**config.mk**
```make
export PLATFORM = ihp-sg13g2
export DESIGN_NAME = mmio_timer
export DESIGN_NICKNAME = d
export VERILOG_FILES = /design/src/rtl/mmio_pkg.sv /design/src/rtl/tick_divider.sv /design/src/rtl/mmio_timer.sv
export SDC_FILE = /design/constraint.sdc
export NUM_CORES = 1
export LEC_CHECK = 0
export BUFFER_PORTS_ARGS = -buffer_cell sg13g2_buf_2
export CORE_UTILIZATION = 60
export DETAILED_ROUTE_END_ITERATION = 12
export PLACE_DENSITY = 0.85
export SYNTH_ARGS = -nofsm -noshare
export SYNTH_HDL_FRONTEND = slang
export SYNTH_HIERARCHICAL = 1
export SYNTH_SLANG_ARGS = --single-unit
```
**constraint.sdc**
```tcl
create_clock -name clk -period 3.71 [get_ports clk]
set_input_delay 0.5565 -clock clk [delete_from_list [all_inputs] [get_ports clk]]
set_output_delay 0.5565 -clock clk [all_outputs]
set_load 0.02 [all_outputs]
```
**src/rtl/mmio_pkg.sv**
```systemverilog
// Shared definitions for the MMIO timer: register offsets, TCON bit positions
// and the offset decoder used by the top level.
package mmio_pkg;

    localparam logic [31:0] PERIPH_BASE = 32'h4000_0000;

    localparam logic [4:0] TH_OFF      = 5'h00;
    localparam logic [4:0] TL_OFF      = 5'h04;
    localparam logic [4:0] TCON_OFF    = 5'h08;
    localparam logic [4:0] SYSTICK_OFF = 5'h14;

    localparam int TCON_EN = 0;
    localparam int TCON_IE = 1;
    localparam int TCON_IS = 2;

    typedef enum logic [1:0] {
        REG_TH,
        REG_TL,
        REG_TCON,
        REG_SYSTICK
    } reg_sel_e;

    typedef struct packed {
        logic     hit;
        reg_sel_e sel;
    } decode_t;

    // Offset includes the byte-lane bits, so misaligned accesses miss.
    function automatic decode_t decode_offset(input logic [4:0] off);
        decode_t d;
        d.hit = 1'b1;
        d.sel = REG_TH;
        case (off)
            TH_OFF:      d.sel = REG_TH;
            TL_OFF:      d.sel = REG_TL;
            TCON_OFF:    d.sel = REG_TCON;
            SYSTICK_OFF: d.sel = REG_SYSTICK;
            default:     d.hit = 1'b0;
        endcase
        return d;
    endfunction

endpackage

```
**src/rtl/tick_divider.sv**
```systemverilog
// Prescaler: one-cycle tick every PRESCALE enabled cycles, held in phase 0
// while disabled.
module tick_divider #(
    parameter int PRESCALE = 1
) (
    input  logic clk,
    input  logic reset,
    input  logic enable,
    output logic tick
);

    localparam int CW = (PRESCALE > 1) ? $clog2(PRESCALE) : 1;
    localparam logic [CW-1:0] LAST = CW'(PRESCALE - 1);

    logic [CW-1:0] count;

    always_ff @(posedge clk or negedge reset) begin
        if (!reset) begin
            count <= '0;
        end else if (!enable || count == LAST) begin
            count <= '0;
        end else begin
            count <= count + 1'b1;
        end
    end

    assign tick = enable && (count == LAST);

endmodule

```
**src/rtl/mmio_timer.sv**
```systemverilog
// Memory-mapped timer with auto-reload, interrupt and a free-running cycle
// counter, answering MEM-stage loads/stores in a 32-byte window.
module mmio_timer
    import mmio_pkg::*;
#(
    parameter logic [31:0] BASE_ADDR = PERIPH_BASE,
    parameter int          PRESCALE  = 1
) (
    input  logic        clk,
    input  logic        reset,
    input  logic        MemRead,
    input  logic        MemWrite,
    input  logic [31:0] Address,
    input  logic [31:0] Write_data,
    output logic [31:0] Read_data,
    output logic        hit,
    output logic        interrupt
);

    logic [31:0] th;
    logic [31:0] tl;
    logic [31:0] systick;
    logic        tcon_en;
    logic        tcon_ie;
    logic        tcon_is;

    decode_t dec;
    logic    wr_en;
    logic    wr_th;
    logic    wr_tl;
    logic    wr_tcon;
    logic    tick;
    logic    tl_step;
    logic    overflow;

    always_comb begin
        dec = decode_offset(Address[4:0]);
        if (Address[31:5] != BASE_ADDR[31:5]) begin
            dec.hit = 1'b0;
        end
    end

    assign hit     = dec.hit;
    assign wr_en   = MemWrite && dec.hit;
    assign wr_th   = wr_en && (dec.sel == REG_TH);
    assign wr_tl   = wr_en && (dec.sel == REG_TL);
    assign wr_tcon = wr_en && (dec.sel == REG_TCON);

    tick_divider #(
        .PRESCALE(PRESCALE)
    ) u_tick_divider (
        .clk   (clk),
        .reset (reset),
        .enable(tcon_en),
        .tick  (tick)
    );

    // A software TL write discards the tick, so it can neither count nor overflow.
    assign tl_step  = tick && !wr_tl;
    assign overflow = tl_step && (tl == 32'hFFFF_FFFF);

    // NOTE: every register here is a small flop resettable to zero; state uses
    // non-blocking assignments so all updates see the pre-edge values (the
    // reload below takes the old TH even when TH is written on the same edge).
    always_ff @(posedge clk or negedge reset) begin
        if (!reset) begin
            th        <= '0;
            tl        <= '0;
            systick   <= '0;
            tcon_en   <= 1'b0;
            tcon_ie   <= 1'b0;
            tcon_is   <= 1'b0;
            interrupt <= 1'b0;
        end else begin
            systick   <= systick + 32'd1;
            interrupt <= tcon_is && tcon_ie;

            if (wr_th) begin
                th <= Write_data;
            end

            if (wr_tl) begin
                tl <= Write_data;
            end else if (tl_step) begin
                tl <= overflow ? th : tl + 32'd1;
            end

            if (wr_tcon) begin
                tcon_en <= Write_data[TCON_EN];
                tcon_ie <= Write_data[TCON_IE];
            end

            // Hardware set beats a software write-0-to-clear on the same edge.
            if (overflow && tcon_ie) begin
                tcon_is <= 1'b1;
            end else if (wr_tcon && !Write_data[TCON_IS]) begin
                tcon_is <= 1'b0;
            end
        end
    end

    // NOTE: default assignment first keeps this combinational mux latch-free.
    always_comb begin
        Read_data = 32'h0;
        if (MemRead && dec.hit) begin
            case (dec.sel)
                REG_TH:      Read_data = th;
                REG_TL:      Read_data = tl;
                REG_TCON:    Read_data = {29'h0, tcon_is, tcon_ie, tcon_en};
                REG_SYSTICK: Read_data = systick;
                default:     Read_data = 32'h0;
            endcase
        end
    end

endmodule
```
-- Word-level counts from Yosys, hierarchy flattened
Cells that the tools add are included.
- flip-flop bits (word level): 101
- output and inout port bits: 34
- word-level logic and storage cells: 51
- input bits: 68
- add/sub/neg operators: 3
- reduce and logical (&&, ||, !) cells: 20
- bitwise logic cells: 1
- mux-type cells: 11
- equality and inequality tests: 8
- operator list (operator ; count):
    $mux 32 ; 4
    $pmux 32 s4 ; 1
    $add 32x1->32 const B ; 2
    $eq 32x32->1 const B ; 1
    $ne 27x26->1 const B ; 1
    $logic_and 1x1->1 ; 11
    $pmux 2 s3 ; 1
    $eq 5x3->1 const B ; 1
    $eq 5x4->1 const B ; 1
    $eq 5x5->1 const B ; 1
    $logic_not 5->1 ; 1
    $mux 1 ; 5
    $eq 2x2->1 const B ; 2
    $reduce_bool 2->1 ; 2
    $reduce_or 4->1 ; 1
    $logic_not 1->1 ; 3
    $eq 2x1->1 const B ; 1
    $logic_not 2->1 ; 1
    $add 1x1->1 const B ; 1
    $logic_or 1x1->1 ; 1
    $not 1->1 ; 1

-- Longest topological paths before layout
Gate-level depths: netlist of run 1.
- word-level depth: 12
- mapped depth: 8

-- Cells and area by module
The synthesis of run 1 kept the hierarchy.
- modules (own cells, without submodules) (module ; instances ; area each (um^2) ; cells each):
    mmio_timer ; 1 ; 11220.1 ; 682
    tick_divider ; 1 ; 7.3 ; 1

-- Worst setup path after synthesis of run 1
No wires, ideal clock.
- path type: input to output
- start point: input port Address[5]
- end point: output port Read_data[10]
- required time: 3.154 ns
- buffers on the path: 1
- arrival: 1.690 ns
- cell stages on the path: 6
- slack: 1.464 ns
- cell sequence: nor4_1 -> nand4_1 -> nor3_2 -> nand2_1 -> buf_2 -> a21oi_1
- word-level cells in the longest chain between the ends: 4
- RTL lines (element ; line ; text):
    start, declared ; mmio_timer.sv:13 ; input logic [31:0] Address,
    $ne 27x26->1 ; mmio_timer.sv:38 ; if (Address[31:5] != BASE_ADDR[31:5]) begin
    $mux 1 ; mmio_timer.sv:38 ;
    net hit ; mmio_timer.sv:16 ; output logic hit,
    $logic_and 1x1->1 ; mmio_timer.sv:105 ; if (MemRead && dec.hit) begin
    $mux 32 ; mmio_timer.sv:105 ;
    end, declared ; mmio_timer.sv:15 ; output logic [31:0] Read_data,
The timed path passes the listed nets, and every way through them passes these cells.

-- Final worst setup path of run 1
- start point: input port Address[21]
- end point: output port Read_data[9]
- word-level cells in the longest chain between the ends: 4
- RTL lines (element ; line):
    $ne 27x26->1 ; mmio_timer.sv:38
    $mux 1 ; mmio_timer.sv:38
    $logic_and 1x1->1 ; mmio_timer.sv:105
    $mux 32 ; mmio_timer.sv:105
No other way between the ends.

==> results.yml, run 1 <==
run_status:
  outcome: "complete, but fails checks"
  violations: "fanout limit"
synth:
  synth_flop_cell: "dfrbpq_1"
  synth_fp_nets: 751
  yosys.area.top_type_share_pct: 43.63
  synth_area_leader_cell: "dfrbpq_1"
  netlist_area_mm2: 0.01123
  synth_compound_area_share_pct: 10.39
  ys_warn_count: 4
  synth-xor-area-share_pct: 4.654
  synth_comb_area_leader: "simple AND/OR/NAND/NOR gates"
  synth_area_leaders: "dfrbpq_1 44%, mux2_1 11%, a21oi_1 5.3%"
  synth_cell_type_count: 31
  synth.mux.area_fraction_pct: 11.31
  synth_common_cells: "100 x dfrbpq_1, 74 x nand2_1, 70 x mux2_1"
  synthCells: 683
  ys_seq_elements: 100
  syn_avg_cell_area_um2: 16.44
  seq_area_frac_synth_pct: 43.63
  yosysMostFrequentCell: "dfrbpq_1"
  yosys.area_share.simple_pct: 23.01
hold_path:
  hp-class: "reg -> reg"
  worstHoldEndpoint: "interrupt"
  holdPathStages: 1
  hold_path_startpoint: "tcon_is"
critical_path:
  worst_ep_arrival_time_ns: 2.17
  end_kind: "output pin"
  path_class: "in -> out"
  r2r_end: "tl[7]"
  r2r_slack_ns: 1.68
  critPathMaxFanout: 8
  r2r_start: "tl[11]"
  reg2reg_depth: 6
  critPathRequiredTime_ns: 3.15
  worstSetupStartpointType: "primary input"
timing:
  fin_setup_tns_ns: 0
  setup_viol: 0
  drv_fanout: 1
  finalCritPeriodShare_pct: 73.46
  setup_slack_ns: 0.9845
  fin_skew_ns: 0.004519
  maxSlewHeadroom_pct: 78.59
  worst_slew_pin_slew_ns: 0.5369
  fmax_mhz: 366.9
  hold_slack_ns: 0.2967
  final.min_clock_period_ns: 2.725
  rsz0062_at_grt: "false"
  drv_slew: 0
  hold_viol_final: 0
placed_design:
  pre_cts_ws_ns: 1.059
  place_area_mm2: 0.01189
  gp_congestion: 0.5104
  placed_cells: 778
  io_buffers: 101
  dpl.hpwl_um: 19250
global_route:
  overflow: 0
  grt_pass1_vias: 5612
  grt.total_usage_pct: 11.21
  antenna_found_initial: 0
  grt_pass1_wl_um: 38040
  grt_max_degree: 17
clock_network:
  cts.clk_slew.worst_paths_ns: 0.04
  cts_setup_buffers: 0
  cts_inserted_buffers: 17
  tritoncts: "built"
  ctsResizeCount: 0
  cts-root-buf: "buf_4"
  cts_max_level: 4
  cts_num_sinks: 100
  clk_path_buf_depth: 2
  clk_latency_ns: 0.34
  postCtsHoldBufs: 0
routing:
  routed-wl-metal4_um: 1475
  antenna_left: 0
  initialDrtViolationCount: 402
  wl_metal3_um: 10390
  detailedRoute.firstPassIterationCount: 4
  wl_um: 24310
  wl_metal2_um: 12440
  via_per_inst: 7.045
  drc: 0
  wl_per_cell_um: 30.12
  num_vias: 5685
  routed.top_layer: "Metal4"
cells_and_area:
  syn_to_final_growth_pct: 10.00
  drive_gt1_share_pct: 15.37
  diodes: 0
  fin_util_pct: 68.48
  stdcell_area_mm2: 0.01235
  num-nets-final: 865
  stdcell_count: 807
flow_run:
  drv_cap: 0
floorplan:
  num_rows: 35
  io_pins: 102
  nWellTaps: 0
  die_h_um: 171.8
  die_w_um: 171.8
  start_util_pct: 62.25
  dieArea_mm2: 0.02951
  core_mm2: 0.01804
pwr:
  power_mw: 2.103
  leakagePower_nw: 423.5
  powerDensity_mw_per_mm2: 170.3
  ir_worst_vdd_uv: 2851
[power breakdown]
| part | switching [mW] | internal (mW) |
|---|---|---|
| sequential | 0.00000000874 | 1.42 |
| clock | 0.277 | 0.336 |
| combinational | 0.0416 | 0.0311 |
| total | 0.318 | 1.78 |
[logic make-up (layout without fill, tap and decap cells)]
logic type / Yosys count / in the layout
and+or+nand+nor: 270 / 270
AOI/OAI and AO/OA: 122 / 122
DFF: 100 / 100
buffers and inverters: 85 / 209
muxes: 70 / 70
xor gates and xnor gates: 36 / 36
[metal layers]
layer,GRT usage [%],vias to the layer above
Metal1,-,2736
Metal2,29.26,2673
Metal3,16.50,276
Metal4,0.5232,0
Metal5,0,-
[state kept, by name, indices dropped and copies added (netlist names)]
signal,flops
interrupt,1
th,32
systick,32
tcon_is,1
tcon_en,1
tl,32
tcon_ie,1
[critical path, cell delays in order]
cell     delay (ns)
buf_2          0.06
nor4_1         0.17
nand4_1        0.29
nor3_2         0.26
nand2_1        0.18
buf_1          0.18
buf_1          0.21
a21oi_1        0.13
buf_2          0.13
[area by class of cell]
type | count | area (µm²)
inverters | 21 | 114.3
flip-flops and latches | 100 | 4899
clock buffers | 17 | 391.9
clock inverters | 12 | 65.32
repair buffers | 159 | 1337
fillers | 851 | 5685
multi-input cells | 498 | 5543
[cell usage in the layout, fill, tap and decap left out]
cell type  instances
a21o_1             8
a21oi_1           65
a221oi_1           4
a22oi_1            5
and2_1            19
and3_1            13
and4_1            13
buf_1             58
buf_2            101
buf_4              1
buf_8             16
dfrbpq_1         100
inv_1             33
mux2_1            70
nand2_1           74
nand2b_1           1
nand3_1           51
nand3b_1           2
nand4_1           38
nor2_1            16
nor2b_1            2
nor3_1             7
nor3_2             1
nor4_1            13
nor4_2             5
o21ai_1           40
or2_1             13
or3_1              1
or4_1              1
xnor2_1           24
xor2_1            12
[how the worst max path moves through the flow]
stage | endpoint | from | cells after the start | slack [ns]
2_1_floorplan | Read_data[10] | Address[5] | 6 | 1.46
3_3_place_gp | Read_data[23] | Address[10] | 9 | 1.12
3_5_place_dp | Read_data[28] | Address[22] | 9 | 1.06
4_1_cts | Read_data[28] | Address[22] | 9 | 1.05
5_1_grt | Read_data[22] | Address[21] | 9 | 0.85
6_report | Read_data[9] | Address[21] | 9 | 0.98
Note: power is estimated with default switching activity, not from simulation.
==> run 2, diff against run 1 <==
ABC_AREA = 1   (was unset)
CORE_UTILIZATION = 57   (was 60)
PLACE_DENSITY = 0.82   (was 0.85)
clock period = 2.7 ns   (was 3.71 ns; I/O delays follow)
==> results.yml, run 2 <==
timing:
  drv_fanout: 1
  drv_slew: 0
  finalCritPeriodShare_pct: 91.97
  maxSlewHeadroom_pct: 87.91
  hold_viol_final: 0
  fmax_mhz: 402.7
  final.min_clock_period_ns: 2.483
  fin_skew_ns: 0.005815
  worst_slew_pin_slew_ns: 0.3032
  setup_viol: 0
  hold_slack_ns: 0.2501
routing:
  via_per_inst: 6.293
  drc: 0
  initialDrtViolationCount: 377
  wl_um: 22810
  antenna_left: 0
  num_vias: 5727
  wl_per_cell_um: 25.06
  detailedRoute.firstPassIterationCount: 4
pwr:
  ir_worst_vdd_uv: 6174
  p_seq_share_pct: 67.9
  switching_share_pct: 14.77
  p_int_mw: 2.439
  leakagePower_nw: 416.7
  pwr-share-clk_pct: 29.1
  power_switching_mw: 0.4227
  p_comb_share_pct: 3.0
  power_mw: 2.862
  powerDensity_mw_per_mm2: 236.0
global_route:
  overflow: 0
  grt_pass1_wl_um: 36240
  grt.total_usage_pct: 10.78
  antenna_found_initial: 0
  grt_pass1_vias: 5690
  grt_max_degree: 17
clock_network:
  clk_latency_ns: 0.34
  clk_path_buf_depth: 2
  cts-root-buf: "buf_4"
  cts_max_level: 4
  postCtsHoldBufs: 0
  cts_num_sinks: 100
  cts_inserted_buffers: 17
  cts.clk_slew.worst_paths_ns: 0.04
  tritoncts: "built"
placed_design:
  placed_cells: 874
  io_buffers: 101
  dpl.hpwl_um: 17820
  gp_congestion: 0.6218
  place_area_mm2: 0.01160
critical_path:
  cp_num_cells: 20
  crit_family: "simple AND/OR/NAND/NOR gates"
  critPathMaxFanout: 8
  reg2reg_depth: 20
  critPathRequiredTime_ns: 2.90
  worstSetupStartpointType: "register"
  cp_num_buf_inv: 2
  cp_cell_sequence: "nand3_1 -> nor2_2 -> nand2_2 -> nor2_2 -> nand3_1 -> nor2_2 -> nand3_1 -> nor2_2 -> nand2_2 -> nor3_2 -> nand4_1 -> nor3_2 -> nand2_2 -> nor2_2 -> buf_4 -> buf_2 -> nand2_1 -> nand3_1 -> nand2_1 -> o21ai_1"
  path_class: "reg -> reg"
  slowest_stage: "dfrbpq_1"
  worst_path_largest_cell_delay_ns: 0.23
  worst_ep_arrival_time_ns: 2.68
  cp_common_cell: "nor2_2"
  end_kind: "register"
cells_and_area:
  num-fill-cells: 906
  stdcell_count: 910
  num-nets-final: 968
  syn_to_final_growth_pct: 16.52
  diodes: 0
  most-common-layout-cells: "149 x nand2_1, 107 x buf_2, 105 x inv_1"
  drive_gt1_share_pct: 15.49
  final_common_cell: "nand2_1"
  reg.largest.list: "systick (32), th (32), tl (32)"
  stdcell_area_mm2: 0.01213
floorplan:
  die_h_um: 170.1
  die_w_um: 170.1
  core_mm2: 0.01784
  nWellTaps: 0
  num_rows: 35
  start_util_pct: 58.34
  dieArea_mm2: 0.02895
  io_pins: 102
synth:
  synth-xor-area-share_pct: 4.601
  synth_area_leader_cell: "dfrbpq_1"
  synth_cell_type_count: 27
  yosysMostFrequentCell: "nand2_1"
  synth_comb_area_leader: "simple AND/OR/NAND/NOR gates"
  ys_warn_count: 4
  synth_compound_area_share_pct: 17.99
  synth_area_leaders: "dfrbpq_1 47%, nand2_1 11%, o21ai_1 7.2%"
  synth_fp_nets: 806
  synth_common_cells: "152 x nand2_1, 100 x dfrbpq_1, 93 x inv_1"
  netlist_area_mm2: 0.01041
  ys_seq_elements: 100
  yosys.area.top_type_share_pct: 47.06
  syn_avg_cell_area_um2: 14.11
  synth.mux.area_fraction_pct: 1.220
  seq_area_frac_synth_pct: 47.06
  synthCells: 738
  synth_flop_cell: "dfrbpq_1"
  yosys.area_share.simple_pct: 21.49
hold_path:
  hp-class: "in -> reg"
  holdPathStages: 3
run_status:
  violations: "fanout limit"
  outcome: "complete, but fails checks"
flow_run:
  drv_cap: 0
[run 2: cell types whose count changed after synthesis, sizes merged, moves of 17 or more]
cell,change
and2,-17
inv,+72
nand3,-22
mux2,-63
nand4,-26
o21ai,+43
nand2,+78
nor2,+18
buf,-25
a22oi,+29
[run 2: timing repair]
item                                   in CTS  in global routing
gates resized for setup                     0                  7
setup endpoints to repair                   0                 33
endpoints found under the hold margin       0                  0
setup buffers                               0                  7
[run 2: worst paths after layout]
path / slack [ns] / from / end
max in group asynchronous: 1.66 / reset / systick[25]
worst max register to register: 0.22 / tl[0] / tl[4]
worst max-delay path: 0.22 / tl[0] / tl[4]
min in group asynchronous: 0.46 / reset / th[7]
worst min-delay path: 0.25 / Write_data[13] / th[13]
worst min register to register: 0.29 / tcon_is / interrupt
[run 2: metrics by stage]
| stage | TNS, ns | util [%] | setup slack (ns) |
|---|---|---|---|
| finish | 0 | 67.98 | 0.2168 |
| global placement | 0 | 64.98 | 0.2278 |
| global route | -0.01107 | 67.98 | -0.005792 |
| CTS | 0 | 67.54 | 0.01363 |
| floorplan | 0 | - | 0.3271 |
| detailed placement | 0 | 64.98 | 0.02952 |
[run 2: power by group through the flow]
stage,sequential (mW),combinational [mW],clock [mW]
floorplan,1.97,0.0175,0
global placement,1.97,0.0821,0
detailed placement,1.97,0.0855,0
CTS,1.94,0.0858,0.842
global route,1.94,0.0947,0.901
finish,1.94,0.0867,0.832
[run 2: final cells by class]
class | count | area [µm²] | share of cell area (%)
Clock buffer | 17 | 391.9 | 3.231
Clock inverter | 12 | 65.32 | 0.5384
Inverter | 93 | 506.2 | 4.173
Multi-Input combinational cell | 506 | 4739 | 39.07
Sequential cell | 100 | 4899 | 40.38
Timing Repair Buffer | 182 | 1530 | 12.61
[run 2: layer usage]
layer | up-vias | routed length [µm] | global-route usage [%]
Metal4 | 0 | 963 | 0.1415
Metal1 | 2870 | - | -
Metal2 | 2645 | 11690 | 27.04
Metal5 | - | 0 | 0
Metal3 | 212 | 10160 | 17.00
[run 2: cell families (layout without fill, tap and decap cells)]
kind of cell / after synthesis / in the layout
flip-flops: 100 / 100
AND/OR/NAND/NOR: 272 / 272
XOR/XNOR: 33 / 33
multiplexers: 7 / 7
buffers and inverters: 132 / 304
AO/OA/AOI/OAI: 194 / 194
[run 2: worst reg2reg max path, stage delays in order, from the launching register on]
cell      delay [ns]
dfrbpq_1        0.23
nand3_1         0.15
nor2_2          0.10
nand2_2         0.08
nor2_2          0.09
nand3_1         0.17
nor2_2          0.12
nand3_1         0.13
nor2_2          0.10
nand2_2         0.07
nor3_2          0.09
nand4_1         0.18
nor3_2          0.15
nand2_2         0.09
nor2_2          0.10
buf_4           0.15
buf_2           0.13
nand2_1         0.06
nand3_1         0.04
nand2_1         0.05
o21ai_1         0.05
